==> config.mk <==
export PLATFORM = asap7
export DESIGN_NAME = pe_accumulator_flat
export DESIGN_NICKNAME = d
export VERILOG_FILES = /design/src/rtl/pe_accumulator_if.sv /design/src/rtl/pe_accumulator.sv /design/src/flat_wrapper.sv
export SDC_FILE = /design/constraint.sdc
export NUM_CORES = 1
export LEC_CHECK = 0
export ABC_AREA = 0
export BUFFER_PORTS_ARGS = -buffer_cell BUFx4_ASAP7_75t_R
export CAP_MARGIN = 20
export CORE_MARGIN = 3
export CORE_UTILIZATION = 33
export CORNER = TC
export DETAILED_ROUTE_END_ITERATION = 16
export GPL_ROUTABILITY_DRIVEN = 0
export PLACE_DENSITY = 0.51
export SLEW_MARGIN = 20
export SYNTH_ARGS = -nofsm -noshare
export SYNTH_HDL_FRONTEND = slang
export SYNTH_SLANG_ARGS = --single-unit
export TNS_END_PERCENT = 10
==> constraint.sdc <==
# times in ps, capacitances in fF
create_clock -name i_clk -period 420 [get_ports i_clk]
set_input_delay 42 -clock i_clk [delete_from_list [all_inputs] [get_ports i_clk]]
set_output_delay 42 -clock i_clk [all_outputs]
set_load 2 [all_outputs]
==> src/rtl/pe_accumulator_if.sv <==
// Job/product/result bundle between the PE, the accumulator and the output stage.
// Parameters must match the pe_accumulator instance the bundle is bound to.
interface pe_accumulator_if #(
    parameter int PROD_W = 19,
    parameter int ACC_W  = 32,
    parameter int LEN_W  = 8
);
    // Handshakes: a job is taken on a cycle with i_start & o_start_ready.
    // A product is taken on a cycle with i_prod_valid while o_busy.
    // A result is consumed on a cycle with o_acc_valid & i_acc_ready.
    // o_acc/o_overflow stay stable while o_acc_valid is high and i_acc_ready is low.
    logic              i_start;
    logic [LEN_W-1:0]  i_len;
    logic              o_start_ready;
    logic              i_prod_valid;
    logic [PROD_W-1:0] i_prod;
    logic              o_busy;
    logic              o_acc_valid;
    logic              i_acc_ready;
    logic [ACC_W-1:0]  o_acc;
    logic              o_overflow;
    logic [1:0]        o_dbg_state;

    modport slave (
        input  i_start, i_len, i_prod_valid, i_prod, i_acc_ready,
        output o_start_ready, o_busy, o_acc_valid, o_acc, o_overflow, o_dbg_state
    );

    modport master (
        output i_start, i_len, i_prod_valid, i_prod, i_acc_ready,
        input  o_start_ready, o_busy, o_acc_valid, o_acc, o_overflow, o_dbg_state
    );
endinterface

==> src/rtl/pe_accumulator.sv <==
// Sums a programmed number of signed PE partial products and hands the result on.
// Define PE_ACC_SAT_EN to clamp on overflow instead of wrapping.
module pe_accumulator #(
    parameter int PROD_W = 19,
    parameter int ACC_W  = 32,
    parameter int LEN_W  = 8
) (
    input logic             i_clk,
    input logic             i_rst,
    pe_accumulator_if.slave bus
);
    typedef enum logic [1:0] {
        IDLE = 2'd0,
        ACC  = 2'd1,
        HOLD = 2'd2
    } state_t;

    localparam logic [LEN_W:0] FULL_LEN = {1'b1, {LEN_W{1'b0}}};
    localparam logic [LEN_W:0] ONE      = {{LEN_W{1'b0}}, 1'b1};
    localparam logic [ACC_W-1:0] ACC_MAX = {1'b0, {(ACC_W-1){1'b1}}};
    localparam logic [ACC_W-1:0] ACC_MIN = {1'b1, {(ACC_W-1){1'b0}}};

    state_t           state, state_n;
    logic [ACC_W-1:0] acc, acc_n;
    logic             ovf, ovf_n;
    logic [LEN_W:0]   count, count_n;

    logic [ACC_W-1:0] prod_ext;
    logic [ACC_W-1:0] sum;
    logic [ACC_W-1:0] add_res;
    logic             add_ovf;
    logic [LEN_W:0]   len_count;
    logic             start_ready;
    logic             busy;
    logic             acc_valid;

    assign prod_ext  = {{(ACC_W-PROD_W){bus.i_prod[PROD_W-1]}}, bus.i_prod};
    assign sum       = acc + prod_ext;
    // Signed overflow: operands agree in sign, the sum does not.
    assign add_ovf   = (acc[ACC_W-1] == prod_ext[ACC_W-1]) && (sum[ACC_W-1] != acc[ACC_W-1]);
    assign len_count = (bus.i_len == '0) ? FULL_LEN : {1'b0, bus.i_len};

`ifdef PE_ACC_SAT_EN
    assign add_res = add_ovf ? (acc[ACC_W-1] ? ACC_MIN : ACC_MAX) : sum;
`else
    assign add_res = sum;
`endif

    always_ff @(posedge i_clk) begin
        if (i_rst) begin
            state <= IDLE;
            acc   <= '0;
            ovf   <= 1'b0;
            count <= '0;
        end else begin
            state <= state_n;
            acc   <= acc_n;
            ovf   <= ovf_n;
            count <= count_n;
        end
    end

    always_comb begin
        state_n     = state;
        acc_n       = acc;
        ovf_n       = ovf;
        count_n     = count;
        start_ready = 1'b0;
        busy        = 1'b0;
        acc_valid   = 1'b0;
        case (state)
            IDLE: begin
                start_ready = 1'b1;
                if (bus.i_start) begin
                    state_n = ACC;
                    acc_n   = '0;
                    ovf_n   = 1'b0;
                    count_n = len_count;
                end
            end
            ACC: begin
                busy = 1'b1;
                if (bus.i_prod_valid) begin
                    acc_n   = add_res;
                    ovf_n   = ovf | add_ovf;
                    count_n = count - ONE;
                    if (count == ONE) state_n = HOLD;
                end
            end
            HOLD: begin
                acc_valid   = 1'b1;
                start_ready = bus.i_acc_ready;
                if (bus.i_acc_ready) begin
                    // Consume and restart in the same cycle so back-to-back jobs have no bubble.
                    if (bus.i_start) begin
                        state_n = ACC;
                        acc_n   = '0;
                        ovf_n   = 1'b0;
                        count_n = len_count;
                    end else begin
                        state_n = IDLE;
                    end
                end
            end
            default: state_n = IDLE;
        endcase
    end

    assign bus.o_start_ready = start_ready;
    assign bus.o_busy        = busy;
    assign bus.o_acc_valid   = acc_valid;
    assign bus.o_acc         = acc;
    assign bus.o_overflow    = ovf;
    assign bus.o_dbg_state   = state;
endmodule

==> src/flat_wrapper.sv <==
// flat-port wrapper written by rule: the top's interface ports become plain ports
module pe_accumulator_flat 
#(
    parameter int PROD_W = 19,
    parameter int ACC_W  = 32,
    parameter int LEN_W  = 8
)
  (i_clk, i_rst, bus_i_start, bus_i_len, bus_i_prod_valid, bus_i_prod, bus_i_acc_ready, bus_o_start_ready, bus_o_busy, bus_o_acc_valid, bus_o_acc, bus_o_overflow, bus_o_dbg_state);
  pe_accumulator_if #(.PROD_W(PROD_W), .ACC_W(ACC_W), .LEN_W(LEN_W)) bus_i ();
  input logic i_clk;
  input logic i_rst;
  input wire logic [$bits(bus_i.i_start)-1:0] bus_i_start;
  input wire logic [$bits(bus_i.i_len)-1:0] bus_i_len;
  input wire logic [$bits(bus_i.i_prod_valid)-1:0] bus_i_prod_valid;
  input wire logic [$bits(bus_i.i_prod)-1:0] bus_i_prod;
  input wire logic [$bits(bus_i.i_acc_ready)-1:0] bus_i_acc_ready;
  output wire logic [$bits(bus_i.o_start_ready)-1:0] bus_o_start_ready;
  output wire logic [$bits(bus_i.o_busy)-1:0] bus_o_busy;
  output wire logic [$bits(bus_i.o_acc_valid)-1:0] bus_o_acc_valid;
  output wire logic [$bits(bus_i.o_acc)-1:0] bus_o_acc;
  output wire logic [$bits(bus_i.o_overflow)-1:0] bus_o_overflow;
  output wire logic [$bits(bus_i.o_dbg_state)-1:0] bus_o_dbg_state;
  assign bus_i.i_start = bus_i_start;
  assign bus_i.i_len = bus_i_len;
  assign bus_i.i_prod_valid = bus_i_prod_valid;
  assign bus_i.i_prod = bus_i_prod;
  assign bus_i.i_acc_ready = bus_i_acc_ready;
  assign bus_o_start_ready = bus_i.o_start_ready;
  assign bus_o_busy = bus_i.o_busy;
  assign bus_o_acc_valid = bus_i.o_acc_valid;
  assign bus_o_acc = bus_i.o_acc;
  assign bus_o_overflow = bus_i.o_overflow;
  assign bus_o_dbg_state = bus_i.o_dbg_state;
  pe_accumulator #(.PROD_W(PROD_W), .ACC_W(ACC_W), .LEN_W(LEN_W)) u_core (.i_clk(i_clk), .i_rst(i_rst), .bus(bus_i));
endmodule
==> impl_results.md, run 1 <==
- Worst-path maximum fanout: 5
- Ranking of synthesized cells by area: DFFHQNx1, XNOR2x2, AND2x2
- Ant diodes: 0
- CTS Buf Count: 5
- Xor/xnor cell area share of the yosys netlist: 7.38%
- Max Clk Rate: 2.45 GHz
- Launch point of the worst path: u_core.bus.o_acc[0]
- Synth warn: 1
- Drc violations: 0
- M2 WL: 781 um
- CP Class: reg -> reg
- Fin nets: between 700 and 800
- IO Port Bufs: between 60 and 70
- Cell with the most instances after synthesis: INVx1
- Drt total wl: slightly below 2000 um
- Antenna viol nets, final: 0
- Peak supply drop: ~1500 uV
- Total of max-cap violations: 0
- RSZ-0062 raised after global routing: no
- Row Count: 53
- Filler Cells Inserted: 1116
- Hold slack: ~2.7 ps
- Setup TNS: 0 ps
- Post-Syn Area per Cell: about 0.11 sq um
- H-tree level count: 2
- Relative slew slack: 60.6%
- Initial Util: between 30% and 40%
- Top Layer Used: M5
- Fin Clk Skew: 5.01 ps
- CP arrival: roughly 460 ps
- Root Driver: BUFx4
- Min-delay src: i_rst
- Yosys top cell area share: ~18%
- Die Wd: around 21 um
- Crit start category: flop
- Slew @ Worst Pin: 126 ps
- Area growth, synth to finish: 13.1%
- Cells after Synth: roughly 650
- Clk Latency, worst-skew pair: 62 ps
- Overflow after GRT: 0
- Synth unique cells: between 40 and 50
- Largest net degree at the start of global routing: 45
- Clk sink count: between 40 and 50
- Pwr dens: slightly above 5000 nW/um^2
- Hold Crit Class: in -> reg
- Yosys top cell by area: DFFHQNx1
- FF+latch count, synth: 44
- Via Count: a little over 6000
- Area share of fa/ha/maj cells after synthesis: roughly 1%
- CP endpoint kind: flop
- Run status: finished, final reports clean
- Via density: ~7.6
- Final setup violation count: 0
- First-pass GRT wire length: about 3000 um
- Vias in the first global route: roughly 5600
- CTS Buffer Depth: 2
- Compound-Gate Fraction of Synth Area: between 30% and 40%
- Die area: 430 sq um
- WL per Instance: about 2.4 um
- Iter 0 DRT Violations: 116
- Final period util: 97.2%
- Share of layout cells above drive strength 1: slightly above 40%
- Io pins: 70
- Leak: just under 80 nW
- Hold Vio Cnt, Final: 0
- Slew Limit Fails: 0
- Worst EP required: around 470 ps
- Post-synth design cell area: roughly 72 sq um
- Post-DP HPWL: 1490 um
- Die height: slightly above 20 um
- Setup WS post-layout: 11.6 ps
- Largest family of logic cells by synthesized area: simple AND/OR/NAND/NOR gates
- Total GRT Usage: under 10%
- Ys async rst share: 0%
- Dpl ws: about 12 ps
- Synth Flop Type: DFFHQNx1
- Post-synthesis simple-gate area fraction: roughly a third
- M4 Routed Length: roughly 170 um
- PnR Total Power: roughly 0.00042 W
- Commonest cells post-synth: INVx1, AND2x2, AND3x1, DFFHQNx1, AO21x1
- R2R Path Start: u_core.bus.o_acc[0]
- Core area: 210 sq um
- Seq/Total Area, Yosys: between 10% and 20%
- Synthesized net count: between 600 and 700
- M3 routed WL: between 900 and 1000 um
- Clk slew on worst S/H paths: 32 ps
- TritonCTS clock tree: done
- TritonRoute pass-1 iters: 4
- Min Tclk post-route: 408 ps
==> per-layer routing <==
layer	vias to the layer above	GRT usage, %
M5	0	1.39
M7	-	0
M4	49	2.00
M3	278	10.5
M6	0	0
M2	3342	11.7
M1	2389	-
==> critical path, stage by stage, from the launching register on <==
cell      delay, ps
DFFHQNx1         58
INVx2            14
AND2x2           26
FAx1             29
INVx1            17
MAJx2            34
AO211x2          28
AO32x1           35
OA211x2          38
OA21x2           34
XNOR2x2          34
AND2x2           20
OA211x2          25
==> flip-flops by register name, summed over array words and instances (netlist names) <==
signal,cells
u_core.bus.o_overflow,1
u_core.bus.o_acc,32
u_core.bus.o_dbg_state,2
u_core.count,9
==> power breakdown <==
| part | internal [W] | leakage [nW] | switching [W] |
|---|---|---|---|
| Sequential | 0.000135 | 9.75 | 0.0000115 |
| Combinational | 0.0000828 | 67.5 | 0.0000873 |
| Clock | 0.0000481 | 1.54 | 0.0000512 |
| Total | 0.000266 | 78.8 | 0.000150 |
==> cells by family after synthesis <==
| kind of cell | count (synthesis) |
|---|---|
| buf+inv | 118 |
| simple gates | 264 |
| flops | 44 |
| compound gates | 182 |
| fa+ha+maj | 5 |
| xor+xnor | 33 |
==> final cells by class <==
| type | count | area [sq um] | area share [%] |
|---|---|---|---|
| multi-input cells | 484 | 51.9 | 64.0 |
| flip-flops and latches | 44 | 12.8 | 15.8 |
| repair buffers | 86 | 8.65 | 10.7 |
| inverters | 74 | 3.51 | 4.33 |
| well taps | 106 | 3.09 | 3.81 |
| clock buffers | 6 | 0.948 | 1.17 |
| clock inverters | 2 | 0.190 | 0.234 |
==> metrics by stage <==
stage	cell area [sq um]	util, %	cells
6_report	81.2	38.6	802
5_1_grt	81.2	38.6	802
4_1_cts	81.1	38.6	801
3_5_place_dp	79.9	38.0	793
3_3_place_gp	79.9	38.0	793
2_1_floorplan	71.8	-	646
==> layout by cell type, fill, tap and decap left out, types with 4 or more instances in the layout <==
cell	n
OA211x2	15
NAND2x1	31
OA21x2	37
INVx1	62
OR5x1	9
MAJx2	4
AO21x1	38
AND5x1	7
XNOR2x2	33
AND3x1	44
AND4x1	16
BUFx4	74
AO221x1	14
INVx2	9
NOR2x1	34
DFFHQNx1	44
AND2x2	58
AOI22x1	4
OR3x1	37
AOI211x1	4
AO22x1	11
OR4x1	13
BUFx3	15
OR2x2	11
AOI21x1	17
OA22x2	7
OAI21x1	17
AO32x1	6
==> what timing repair did <==
item | CTS | global route
setup buffers | 0 | 1
resized for setup | 0 | 0
hold buffers | 0 | 0
endpoints found under the setup margin | 0 | 1
==> final timing paths <==
| check | depth (start not counted) | end | slack [ps] |
|---|---|---|---|
| max reg2reg | 12 | u_core.bus.o_acc[20] | 12 |
| min | 2 | u_core.bus.o_acc[28] | 3 |
| max | 12 | u_core.bus.o_acc[20] | 12 |
| min reg2reg | 2 | u_core.bus.o_overflow | 67 |
Power figures use the tool's default switching activity.
==> inputs of run 2 (changes only) <==
--- a/config.mk
+++ b/config.mk
@@ -14,6 +14,7 @@
 export DETAILED_ROUTE_END_ITERATION = 16
 export GPL_ROUTABILITY_DRIVEN = 0
 export PLACE_DENSITY = 0.51
+export RECOVER_POWER = 50
 export SLEW_MARGIN = 20
 export SYNTH_ARGS = -nofsm -noshare
 export SYNTH_HDL_FRONTEND = slang
==> impl_results.md, run 2 (synthesis results as in run 1) <==
- M4 Routed Length: 165 um (unchanged)
- Setup WS post-layout: 12.0 ps (was 11.6 ps)
- CTS Buffer Depth: 2 (unchanged)
- Ant diodes: 0 (unchanged)
- Relative slew slack: 60.7% (was 60.6%)
- Hold slack: 2.71 ps (was 2.70 ps)
- Max Clk Rate: 2.45 GHz (about the same)
- TritonRoute pass-1 iters: 4 (unchanged)
- Io pins: 70 (unchanged)
- Iter 0 DRT Violations: 115 (was 116)
- Die Wd: 20.7 um (unchanged)
- Min Tclk post-route: 408 ps (about the same)
- Antenna viol nets, final: 0 (unchanged)
- TritonCTS clock tree: done (unchanged)
- Total of max-cap violations: 0 (unchanged)
- WL per Instance: 2.43 um (unchanged)
- Reg2Reg Depth: 12 (unchanged)
- M2 WL: 781 um (unchanged)
- Total GRT Usage: 5.29% (unchanged)
- Flop-to-flop setup slack: 12 ps (about the same)
- Peak supply drop: 1510 uV (about the same)
- Commonest non-fill, non-tap cell in the layout: BUFx4 (unchanged)
- Fin Clk Skew: 5.01 ps (about the same)
- Hold Path End: u_core.bus.o_acc[28] (unchanged)
- Initial Util: 34.1% (unchanged)
- H-tree level count: 2 (unchanged)
- Clk sink count: 44 (unchanged)
- Most frequent cells in the layout: BUFx4, INVx1, AND2x2 (unchanged)
- Final setup violation count: 0 (unchanged)
- RSZ-0062 raised after global routing: no (unchanged)
- Via density: 7.53 (was 7.55)
- Area growth, synth to finish: 13.0% (was 13.1%)
- CP arrival: 457 ps (about the same)
- Largest net degree at the start of global routing: 45 (unchanged)
- Hold Vio Cnt, Final: 0 (unchanged)
- Via Count: 6043 (was 6058)
- CTS Buf Count: 5 (unchanged)
- Clk Latency, worst-skew pair: 62 ps (about the same)
- Post-DP HPWL: 1490 um (unchanged)
- CP endpoint kind: flop (unchanged)
- Drc violations: 0 (unchanged)
- Leak: 78.5 nW (was 78.8 nW)
- # resized after CTS: 0 (unchanged)
- R2R Path Start: u_core.bus.o_acc[0] (unchanged)
- Pwr dens: 5130 nW/um^2 (was 5120 nW/um^2)
- Hold Crit Class: in -> reg (unchanged)
- Clk slew on worst S/H paths: 32 ps (about the same)
- Worst-path maximum fanout: 5 (unchanged)
- Worst Hold Path Cells: 2 (unchanged)
- RR Endpoint: u_core.bus.o_acc[20] (unchanged)
- Crit start category: flop (unchanged)
- Slew @ Worst Pin: 126 ps (about the same)
- Overflow after GRT: 0 (unchanged)
- Fin nets: 728 (unchanged)
- Row Count: 53 (unchanged)
- Run status: finished, final reports clean (unchanged)
- Core area: 210 sq um (unchanged)
- Slew Limit Fails: 0 (unchanged)
- Final period util: 97.1% (was 97.2%)
- Top Layer Used: M5 (unchanged)
- Die height: 20.7 um (unchanged)
- Dpl ws: 12.2 ps (unchanged)
- Worst EP required: 469 ps (about the same)
- First-pass GRT wire length: 2990 um (unchanged)
- Drt total wl: 1950 um (unchanged)
- Root Driver: BUFx4 (unchanged)
- Max reg flops: 32 (unchanged)
- Setup TNS: 0 ps (unchanged)
- Vias in the first global route: 5594 (unchanged)
- Fin util: 38.6% (about the same)
- IO Port Bufs: 69 (unchanged)
- Min-delay src: i_rst (unchanged)
- Share of layout cells above drive strength 1: 39.5% (was 40.2%)
- CP Class: reg -> reg (unchanged)
- Die area: 430 sq um (unchanged)
- M3 routed WL: 938 um (was 939 um)
run 2: how the worst max path moves through the flow:
stage	from	end
after floorplan	u_core.bus.o_acc[0]	u_core.bus.o_acc[20]
after global placement	bus_i_prod[0]	u_core.bus.o_acc[20]
after detailed placement	bus_i_prod[0]	u_core.bus.o_acc[20]
after CTS	u_core.bus.o_acc[0]	u_core.bus.o_acc[20]
after global routing	u_core.bus.o_acc[0]	u_core.bus.o_acc[20]
final	u_core.bus.o_acc[0]	u_core.bus.o_acc[20]
run 2: stage by stage:
stage,power [W],area (sq um),cells
2_1_floorplan,0.000287,71.8,646
3_3_place_gp,0.000321,79.9,793
3_5_place_dp,0.000323,79.9,793
4_1_cts,0.000419,81.1,801
5_1_grt,0.000431,81.1,802
6_report,0.000416,81.1,802
run 2: final cells by class:
cell class,count,area (sq um)
clock buffer,6,0.948
clock inverter,2,0.190
fill,1118,129
inverter,74,3.44
multi-input combinational,484,51.9
sequential,44,12.8
tap,106,3.09
timing repair buffer,86,8.63
run 2: where the power goes:
part	total (W)	internal (W)	switching, W	leakage, nW
logic	0.000170	0.0000827	0.0000873	67.2
registers	0.000146	0.000135	0.0000114	9.75
clock network	0.0000993	0.0000481	0.0000512	1.54
total	0.000416	0.000266	0.000150	78.5
run 2: layer usage:
metal	GRT usage (%)	vias to the layer above
M6	0	0
M7	0	-
M1	-	2389
M4	2.00	49
M3	10.5	277
M5	1.39	0
M2	11.7	3328
run 2: worst max-delay path, cell delays in order, from the launching register on:
cell and delay, ps:
DFFHQNx1 58, INVx2 14, AND2x2 26, FAx1 29, INVx1 17, MAJx2 34
AO211x2 28, AO32x1 35, OA211x2 38, OA21x2 34, XNOR2x2 34, AND2x2 20
OA211x2 25
run 2: what timing repair did:
| action | CTS | global route |
|---|---|---|
| setup buffers | 0 | 1 |
| hold buffers | 0 | 0 |
| endpoints found under the setup margin | 0 | 1 |
| hold endpoints to repair | 0 | 0 |
==> inputs of run 3 (changes only) <==
--- a/config.mk
+++ b/config.mk
@@ -6,14 +6,17 @@
 export NUM_CORES = 1
 export LEC_CHECK = 0
 export ABC_AREA = 0
+export ABC_CLOCK_PERIOD_IN_PS = 420
 export BUFFER_PORTS_ARGS = -buffer_cell BUFx4_ASAP7_75t_R
 export CAP_MARGIN = 20
+export CELL_PAD_IN_SITES_DETAIL_PLACEMENT = 0
+export CELL_PAD_IN_SITES_GLOBAL_PLACEMENT = 1
 export CORE_MARGIN = 3
 export CORE_UTILIZATION = 33
 export CORNER = TC
 export DETAILED_ROUTE_END_ITERATION = 16
 export GPL_ROUTABILITY_DRIVEN = 0
-export PLACE_DENSITY = 0.51
+export PLACE_DENSITY = 0.63
 export RECOVER_POWER = 50
 export SLEW_MARGIN = 20
 export SYNTH_ARGS = -nofsm -noshare
==> impl_results.md, run 3 (synthesis results as in run 1) <==
- Run status: finished, final reports clean (unchanged)
- Net Sw Power: 0.000152 W (was 0.000150 W)
- GR Util M4: 2.31% (was 2.00%)
- Worst-path maximum fanout: 5 (unchanged)
- Final period util: 96.2% (was 97.1%)
- Hold slack: 12.5 ps (was 2.71 ps)
- Hold Vio Cnt, Final: 0 (unchanged)
- Clk Latency, worst-skew pair: 62 ps (about the same)
- Clock network power share: 24.1% (was 23.9%)
- Relative slew slack: 48.3% (was 60.7%)
- Setup TNS: 0 ps (unchanged)
- Total GRT Usage: 5.36% (was 5.29%)
- M2 Track Usage GR: 12.2% (was 11.7%)
- GR peak layer: M2 (unchanged)
- TritonRoute pass-1 iters: 4 (unchanged)
- Filler Cells Inserted: 1116 (was 1118)
- Worst EP required: 472 ps (was 469 ps)
- CTS Buffer Depth: 2 (unchanged)
- Iter 0 DRT Violations: 94 (was 115)
- CTS Buf Count: 5 (unchanged)
- Fin nets: 729 (was 728)
- Peak supply drop: 1810 uV (was 1510 uV)
- Via density: 7.62 (was 7.53)
- Critical Path, Cell by Cell: INVx2 -> AND2x2 -> FAx1 -> INVx1 -> MAJx2 -> AO211x2 -> AO32x1 -> OA211x2 -> OA21x2 -> XNOR2x2 -> AND2x2 -> OA211x2 (unchanged)
- Pwr dens: 5150 nW/um^2 (was 5130 nW/um^2)
- Die height: 20.7 um (unchanged)
- H-tree level count: 2 (unchanged)
- Leak: 78.7 nW (was 78.5 nW)
- Slew Limit Fails: 0 (unchanged)
- Core area: 210 sq um (unchanged)
- Drt total wl: 1990 um (was 1950 um)
- Slew @ Worst Pin: 165 ps (was 126 ps)
- Flop pwr share: 34.9% (was 35.2%)
- First-pass GRT wire length: 3000 um (was 2990 um)
- Via Count: 6120 (was 6043)
- Most frequent cells in the layout: BUFx4, INVx1, AND2x2 (unchanged)
- Bufs and invs on worst path: 2 (unchanged)
- CP peak stage delay: 59 ps (was 58 ps)
- Antenna viol nets, final: 0 (unchanged)
- Area growth, synth to finish: 13.1% (was 13.0%)
- WL per Instance: 2.48 um (was 2.43 um)
- Share of layout cells above drive strength 1: 39.6% (was 39.5%)
- Crit start category: flop (unchanged)
- Io pins: 70 (unchanged)
- Sw Share: 36.4% (was 36.1%)
- CP arrival: 456 ps (was 457 ps)
- M2 WL: 810 um (was 781 um)
- TritonCTS clock tree: done (unchanged)
- Vias in the first global route: 5540 (was 5594)
- Die Wd: 20.7 um (unchanged)
- Hold Crit Class: in -> reg (unchanged)
- Delay-heaviest family, CP: compound AO/OA/AOI/OAI gates (unchanged)
- Crit-path slowest cell: DFFHQNx1 (unchanged)
- Max reg flops: 32 (unchanged)
- Comb power frac: 41.0% (was 40.9%)
- Ant diodes: 0 (unchanged)
- Post-DP HPWL: 1490 um (about the same)
- M3 routed WL: 923 um (was 938 um)
- IO Port Bufs: 69 (unchanged)
- Final setup violation count: 0 (unchanged)
- RSZ-0062 raised after global routing: no (unchanged)
- CP endpoint kind: flop (unchanged)
- Min Tclk post-route: 404 ps (was 408 ps)
- M4 Routed Length: 188 um (was 165 um)
- Drc violations: 0 (unchanged)
- M3 Usage GRT: 10.1% (was 10.5%)
- Total of max-cap violations: 0 (unchanged)
- Root Driver: BUFx4 (unchanged)
- Overflow after GRT: 0 (unchanged)
- Commonest non-fill, non-tap cell in the layout: BUFx4 (unchanged)
- Largest net degree at the start of global routing: 45 (unchanged)
- Row Count: 53 (unchanged)
- Die area: 430 sq um (unchanged)
- Fin util: 38.6% (about the same)
- Clk slew on worst S/H paths: 32 ps (about the same)
- Max Clk Rate: 2.47 GHz (was 2.45 GHz)
- Clk sink count: 44 (unchanged)
- Initial Util: 34.1% (unchanged)
- Fin Clk Skew: 5.18 ps (was 5.01 ps)
- CP Class: reg -> reg (unchanged)
- Internal: 0.000266 W (about the same)
==> run 3: per-layer routing <==
metal	vias to the layer above	part of all wire, %
M7	-	0
M6	0	0
M5	0	3.3
M4	43	9.5
M3	287	46
M2	3399	41
M1	2391	-
==> run 3: final cells by class <==
class                           count  area (sq um)  area share [%]
Clock buffer                        6         0.948            1.17
Clock inverter                      2         0.190           0.233
Inverter                           74          3.41            4.20
Multi-Input combinational cell    484          51.9            64.0
Sequential cell                    44          12.8            15.8
Tap cell                          106          3.09            3.81
Timing Repair Buffer               87          8.78            10.8
==> run 3: worst paths after layout <==
path	startpoint	endpoint	slack (ps)	cells past startpoint
max	u_core.bus.o_acc[0]	u_core.bus.o_acc[20]	16	12
min	i_rst	u_core.bus.o_acc[28]	13	2
max reg2reg	u_core.bus.o_acc[0]	u_core.bus.o_acc[20]	16	12
min reg2reg	u_core.bus.o_overflow	u_core.bus.o_overflow	67	2
==> run 3: power by group through the flow <==
stage                     logic [W]  registers (W)  clock network, W
after floorplan            0.000140       0.000147                 0
after global placement     0.000171       0.000151                 0
after detailed placement   0.000172       0.000152                 0
after CTS                  0.000173       0.000146          0.000103
after global routing       0.000180       0.000147          0.000106
final                      0.000171       0.000146          0.000101
==> run 3: metrics by stage <==
stage          instance area [sq um]  setup WS, ps  instances  total power (W)
3_5_place_dp                    80.1          14.1        794         0.000324
6_report                        81.2          15.9        803         0.000418
5_1_grt                         81.2         0.337        803         0.000433
2_1_floorplan                   71.8          26.9        646         0.000287
3_3_place_gp                    80.1          14.3        794         0.000322
4_1_cts                         81.3          12.4        802         0.000421
==> run 3: worst reg2reg max path: stages (launching register included) <==
cell	delay (ps)
DFFHQNx1	59
INVx2	14
AND2x2	25
FAx1	29
INVx1	17
MAJx2	34
AO211x2	28
AO32x1	35
OA211x2	37
OA21x2	35
XNOR2x2	35
AND2x2	20
OA211x2	25
==> run 3: timing repair <==
action                     4_1_cts  5_1_grt
hold buffers                     0        0
gates resized for setup          0        1
setup endpoints to repair        0        1
setup buffers                    0        1
hold endpoints to repair         0        0
